$ cat config.mk
export PLATFORM = ihp-sg13g2
export DESIGN_NAME = dmem_ctrl
export DESIGN_NICKNAME = d
export VERILOG_FILES = /design/src/rtl/dmem_ctrl.sv
export SDC_FILE = /design/constraint.sdc
export NUM_CORES = 2
export LEC_CHECK = 0
export BUFFER_PORTS_ARGS = -buffer_cell sg13g2_buf_2
export CORE_MARGIN = 22
export CORE_UTILIZATION = 56
export CTS_BUF_LIST = sg13g2_buf_8
export DETAILED_ROUTE_END_ITERATION = 8
export GPL_ROUTABILITY_DRIVEN = 1
export PLACE_DENSITY = 0.83
export SYNTH_ARGS = -nofsm -noshare
export SYNTH_HDL_FRONTEND = slang
export SYNTH_SLANG_ARGS = --single-unit
$ cat constraint.sdc
create_clock -name clk -period 2.2 [get_ports clk]
set_clock_uncertainty 0.2 [all_clocks]
set_input_delay 0.22 -clock clk [delete_from_list [all_inputs] [get_ports clk]]
set_output_delay 0.22 -clock clk [all_outputs]
set_load 0.02 [all_outputs]
$ cat src/rtl/dmem_ctrl.sv
// rtl/dmem_ctrl.sv - byte-addressable data memory controller with request/response handshake
// Optional feature macro: DMEM_UNALIGNED_EN (two-row misaligned accesses).
module dmem_ctrl #(
  parameter int MEM_BYTES = 128,
  parameter int ADDR_W    = 32
) (
  input  logic              clk,
  input  logic              rst_n,
  input  logic              req_valid,
  output logic              req_ready,
  input  logic              req_write,
  input  logic [1:0]        req_size,
  input  logic              req_unsigned,
  input  logic [ADDR_W-1:0] req_addr,
  input  logic [31:0]       req_wdata,
  output logic              rsp_valid,
  input  logic              rsp_ready,
  output logic [31:0]       rsp_rdata,
  output logic              rsp_err
);

  localparam int ROWS  = MEM_BYTES / 4;
  localparam int IDX_W = $clog2(ROWS);
  localparam logic [ADDR_W:0] LIMIT = (ADDR_W+1)'(MEM_BYTES);

  typedef enum logic [1:0] {IDLE, ACCESS, ACCESS2, RESP} state_t;

  state_t            state;
  logic              wr_q;
  logic [1:0]        size_q;
  logic              uns_q;
  logic [ADDR_W-1:0] addr_q;
  logic [31:0]       wdata_q;
  logic [31:0]       lo_q;

  logic [31:0] mem [ROWS];

  logic [2:0]       nbytes;
  logic [3:0]       base_be;
  logic [7:0]       be;
  logic [1:0]       off;
  logic [ADDR_W:0]  end_addr;
  logic             range_err;
  logic             align_err;
  logic             span;
  logic             err;
  logic [IDX_W-1:0] row_lo;
  logic [IDX_W-1:0] row_hi;
  logic [63:0]      wwin;
  logic [63:0]      rwin;
  logic [31:0]      load_raw;
  logic [31:0]      load_ext;
  logic             we_lo;
  logic             we_hi;

  assign req_ready = rst_n && (state == IDLE);

  always_comb begin
    nbytes  = 3'd4;
    base_be = 4'b1111;
    case (size_q)
      2'b00: begin nbytes = 3'd1; base_be = 4'b0001; end
      2'b01: begin nbytes = 3'd2; base_be = 4'b0011; end
      default: begin nbytes = 3'd4; base_be = 4'b1111; end
    endcase
  end

  assign off       = addr_q[1:0];
  // Full-width sum so that large or wrapping addresses can never alias into range.
  assign end_addr  = {1'b0, addr_q} + {{(ADDR_W-2){1'b0}}, nbytes};
  assign range_err = end_addr > LIMIT;

`ifdef DMEM_UNALIGNED_EN
  assign align_err = 1'b0;
  assign span      = ({1'b0, off} + nbytes) > 3'd4;
`else
  assign align_err = (size_q == 2'b01 && off[0]) || (size_q == 2'b10 && off != 2'b00);
  assign span      = 1'b0;
`endif

  assign err    = (size_q == 2'b11) || range_err || align_err;
  assign row_lo = addr_q[IDX_W+1:2];
  assign row_hi = row_lo + IDX_W'(1);

  // A 64-bit window over two adjacent rows: lanes 0-3 lower row, 4-7 upper row.
  assign be   = {4'b0000, base_be} << off;
  assign wwin = {32'h0, wdata_q} << {off, 3'b000};
  assign rwin = (state == ACCESS2) ? {mem[row_hi], lo_q} : {32'h0, mem[row_lo]};
  assign load_raw = 32'(rwin >> {off, 3'b000});

  always_comb begin
    load_ext = load_raw;
    case (size_q)
      2'b00: load_ext = uns_q ? {24'h0, load_raw[7:0]}  : {{24{load_raw[7]}}, load_raw[7:0]};
      2'b01: load_ext = uns_q ? {16'h0, load_raw[15:0]} : {{16{load_raw[15]}}, load_raw[15:0]};
      default: load_ext = load_raw;
    endcase
  end

  assign we_lo = (state == ACCESS) && wr_q && !err;
  assign we_hi = (state == ACCESS2) && wr_q;

  always_ff @(posedge clk) begin
    for (int i = 0; i < 4; i++) begin
      if (we_lo && be[i])   mem[row_lo][8*i +: 8] <= wwin[8*i +: 8];
      if (we_hi && be[4+i]) mem[row_hi][8*i +: 8] <= wwin[32+8*i +: 8];
    end
  end

  always_ff @(posedge clk or negedge rst_n) begin
    if (!rst_n) begin
      state     <= IDLE;
      rsp_valid <= 1'b0;
      rsp_rdata <= 32'h0;
      rsp_err   <= 1'b0;
      wr_q      <= 1'b0;
      size_q    <= 2'b00;
      uns_q     <= 1'b0;
      addr_q    <= '0;
      wdata_q   <= 32'h0;
      lo_q      <= 32'h0;
    end else begin
      case (state)
        IDLE: begin
          if (req_valid) begin
            wr_q    <= req_write;
            size_q  <= req_size;
            uns_q   <= req_unsigned;
            addr_q  <= req_addr;
            wdata_q <= req_wdata;
            state   <= ACCESS;
          end
        end
        ACCESS: begin
          if (err) begin
            rsp_valid <= 1'b1;
            rsp_err   <= 1'b1;
            rsp_rdata <= 32'h0;
            state     <= RESP;
          end else if (span) begin
            lo_q  <= mem[row_lo];
            state <= ACCESS2;
          end else begin
            rsp_valid <= 1'b1;
            rsp_err   <= 1'b0;
            rsp_rdata <= wr_q ? 32'h0 : load_ext;
            state     <= RESP;
          end
        end
        ACCESS2: begin
          rsp_valid <= 1'b1;
          rsp_err   <= 1'b0;
          rsp_rdata <= wr_q ? 32'h0 : load_ext;
          state     <= RESP;
        end
        RESP: begin
          if (rsp_ready) begin
            rsp_valid <= 1'b0;
            rsp_rdata <= 32'h0;
            rsp_err   <= 1'b0;
            state     <= IDLE;
          end
        end
        default: state <= IDLE;
      endcase
    end
  end

endmodule

==> impl_metrics.tcl <==
set metrics [dict create \
    status "complete, but fails checks" \
    violations "max-fanout violations, negative setup slack" \
    drv_fanout 1 \
    synthCells 5316 \
    critPathLaunch "addr_q[3]" \
    finalSetupViolCount 1056 \
    arrival_ns 2.71 \
    synth_top_area_share_pct 49.5 \
    finalCriticalPeriod_ns 2.60 \
    wirelength_mm 325 \
    reg2regPathDepth 17 \
    first_pass_iters 8 \
    power.total_w 0.0762 \
    crit_chain "buf_8 -> buf_16 -> buf_16 -> buf_4 -> buf_2 -> mux2_1 -> nor2_1 -> nor4_2 -> nor4_2 -> buf_2 -> nor2b_1 -> a21oi_2 -> o21ai_1 -> buf_4 -> a22oi_1 -> buf_2 -> nand3_1" \
    clk_latency_ns 0.49 \
    metal3_usage_pct 24.7 \
    start_util_pct 56.6 \
    worstPathRequired_ns 2.31 \
    clk_pin_slew_ns 0.04 \
    dieWidth_um 491 \
    r2r_start "addr_q[3]" \
    area_delta_synth_final_pct 24.4 \
    grt.overflow.total 0 \
    drt_iter0_markers 5987 \
    yosys-top-cells-area "dfrbpq_1 49%, mux2_1 18%, mux4_1 8.3%, o21ai_1 4.4%, nand2_1 3.0%" \
    ys_seq_area_share_pct 49.5 \
    critPathLaunchType "register" \
    synth_compound_area_share_pct 8.54 \
    switching_share_pct 31.5 \
    maxCapViolCount 0 \
    finalNetCount 7578 \
    wl_per_cell_um 43.2 \
    final.period_utilization_pct 118 \
    row_count 117 \
    worstPathMaxFanout 8 \
    drive_above_1_share_pct 18.2 \
    relSlewSlack_pct 79.7 \
    yosys.area_share.simple_pct 9.19 \
    yosysWarnings 1 \
    netlist_area_um2 112000 \
    p_int_w 0.0522 \
    rsz0062_at_grt "yes" \
    yosysMostFrequentCell "dfrbpq_1" \
    grt_pass1_wl_mm 446 \
    cts_sinks 1128 \
    timing.hold.ws_ns 0.0820 \
    htree_levels 5 \
    die_h_um 491 \
    antenna_found_initial 3 \
    placed_cell_area_um2 129000 \
    synthDistinctLibCells 40 \
    critPathMaxStageDelay_ns 0.20 \
    avgViaCountPerCell 7.24 \
    metal2_usage_pct 38.2 \
    r2r_setup_slack_ns -0.40 \
    cp-end-kind "register" \
    layout_setup_ws_ns -0.398 \
    synth-main-ff-cell "dfrbpq_1" \
    stdcell_area_um2 139000 \
    pwr-share-clk_pct 16.6 \
    synth_area_per_cell_um2 21.0 \
    grt_use_metal4_pct 3.61 \
    muxShareOfSynthArea_pct 25.9 \
    slowest_stage "dfrbpq_2" \
    finalHoldViolations 0 \
    ant_nets 0 \
    drc 0 \
    fin_cells 7526 \
    min_path_type "reg2reg" \
    synth_common_cells "1,128 x dfrbpq_1, 1,086 x mux2_1, 542 x o21ai_1" \
    taps 0 \
    worst_pin_slew_ns 0.509 \
    r2r-end "rsp_rdata[28]" \
    cts-root-buf "buf_8" \
    synth_comb_area_leader "multiplexers" \
    crit_path_frequent_cell "buf_2" \
    worstSetupPathType "reg2reg" \
    synth_xor_area_share_pct 0.0780 \
    core_um2 197000 \
    place_congestion 0.647 \
    p_leak_nw 4930 \
    grt_pass1_vias 51000 \
    ys_seq_elements 1128 \
    cts_tree "done" \
    die_area_um2 241000 \
    switchingPower_w 0.0240 \
    grt_max_degree 17 \
    clockBufferDepth 4 \
    io_buffers 106 \
    hpwl_mm 232 \
    boundaryPins 107 \
    crit_end "rsp_rdata[28]" \
    finalSetupTns_ns -254.76 \
    grt_usage_pct 16.4 \
    fillers 7467 \
    synth_top_area_cell "dfrbpq_1" \
    cts_inserted_buffers 191 \
    seqPwrFrac_pct 39.5 \
    grt_busiest_layer "Metal2" \
    place_inst 7141 \
    combPwrFrac_pct 43.9 \
    max_freq_ghz 0.385 \
    slew_violations 0 \
    hold_depth 2 \
    route.vias.total 54500 \
    hp-start "mem[16][27]" \
    ir_drop_uv 12000 \
    powerDensity_nw_per_um2 548 \
]
worst min-delay path by stage:
stage | slack [ns] | end
3_5_place_dp | 0.08 | mem[26][24]
5_1_grt | 0.004 | wdata_q[4]
3_3_place_gp | 0.07 | mem[31][24]
2_1_floorplan | 0.06 | mem[14][28]
4_1_cts | 0.02 | wdata_q[10]
6_report | 0.08 | mem[16][27]
power groups by stage:
stage | Sequential [W] | Combinational [W] | Clock [W]
floorplan | 0.0300 | 0.0172 | 0
finish | 0.0301 | 0.0335 | 0.0126
CTS | 0.0300 | 0.0313 | 0.0122
global placement | 0.0302 | 0.0291 | 0
detailed placement | 0.0302 | 0.0296 | 0
global route | 0.0301 | 0.0343 | 0.0131
area by class of cell:
class	instances	area [um^2]	share of cell area, %
multi-input cells	3521	49500	35.6
flip-flops and latches	1128	55300	39.8
diodes	3	16.3	0.0117
tie cells	1024	7430	5.35
inverters	39	221	0.159
clock buffers	205	4840	3.48
repair buffers	1601	21700	15.6
clock inverters	5	32.7	0.0235
kinds of logic after synthesis:
| logic type | after synthesis |
|---|---|
| buffers and inverters | 666 |
| AND/OR/NAND/NOR | 1229 |
| XOR/XNOR | 6 |
| flip-flops | 1128 |
| multiplexers | 1328 |
| other | 1 |
| AO/OA/AOI/OAI | 958 |
stage by stage:
step                      setup slack, ns  util, %
after floorplan                     0.131        -
after global placement             -0.390     65.2
after detailed placement           -0.511     65.2
after CTS                          -0.192     69.3
after global routing               -0.483     70.4
final                              -0.398     70.4
critical path: cells and delay by family, from the launching register on:
kind            cells  cell delay, ns
simple gates        5            0.58
flops               1            0.20
compound gates      3            0.33
buf+inv             8            0.93
mux                 1            0.17
state kept, by name, summed over array words and instances, names as in the netlist:
register   count
uns_q          1
mem         1024
addr_q        32
state          2
wdata_q       32
rsp_rdata     32
wr_q           1
rsp_err        1
rsp_valid      1
size_q         2
routing by layer:
layer | wire (um) | part of all wire (%) | vias to the layer above
Metal5 | 5760 | 1.8 | -
Metal4 | 45900 | 14 | 349
Metal3 | 132000 | 41 | 4714
Metal2 | 141000 | 43 | 25700
Metal1 | - | - | 23700
cells in the final DEF, fill, tap and decap left out, types with 5 or more instances in the layout:
cell,instances
nor3_1,30
inv_2,5
mux2_2,11
a21oi_1,130
buf_16,48
or3_1,13
nor2_1,186
inv_1,38
buf_4,187
nand2b_1,126
nand2b_2,11
buf_8,541
dlygate4sd3_1,75
a221oi_1,82
and2_1,80
tiehi,1024
nor2b_2,14
nor2b_1,23
a21o_1,34
nand3_1,90
nand4_1,30
mux4_1,242
o21ai_1,542
nor4_2,16
xnor2_1,5
nand3b_1,11
dfrbpq_2,7
or4_1,5
nor4_1,8
a22oi_1,147
mux2_1,1075
dfrbpq_1,1121
nor2_2,59
or2_1,30
a21oi_2,21
buf_2,382
buf_1,573
nand2_1,427
nand2_2,51
timing repair:
| action | in CTS | in global routing |
|---|---|---|
| resized for setup | 271 | 222 |
| hold buffers | 72 | 3 |
| setup buffers | 54 | 55 |
| endpoints found under the setup margin | 1052 | 1054 |
| pin swaps | 91 | 93 |
| hold endpoints to repair | 89 | 3 |
No activity file was read; power rests on OpenSTA's default activity.
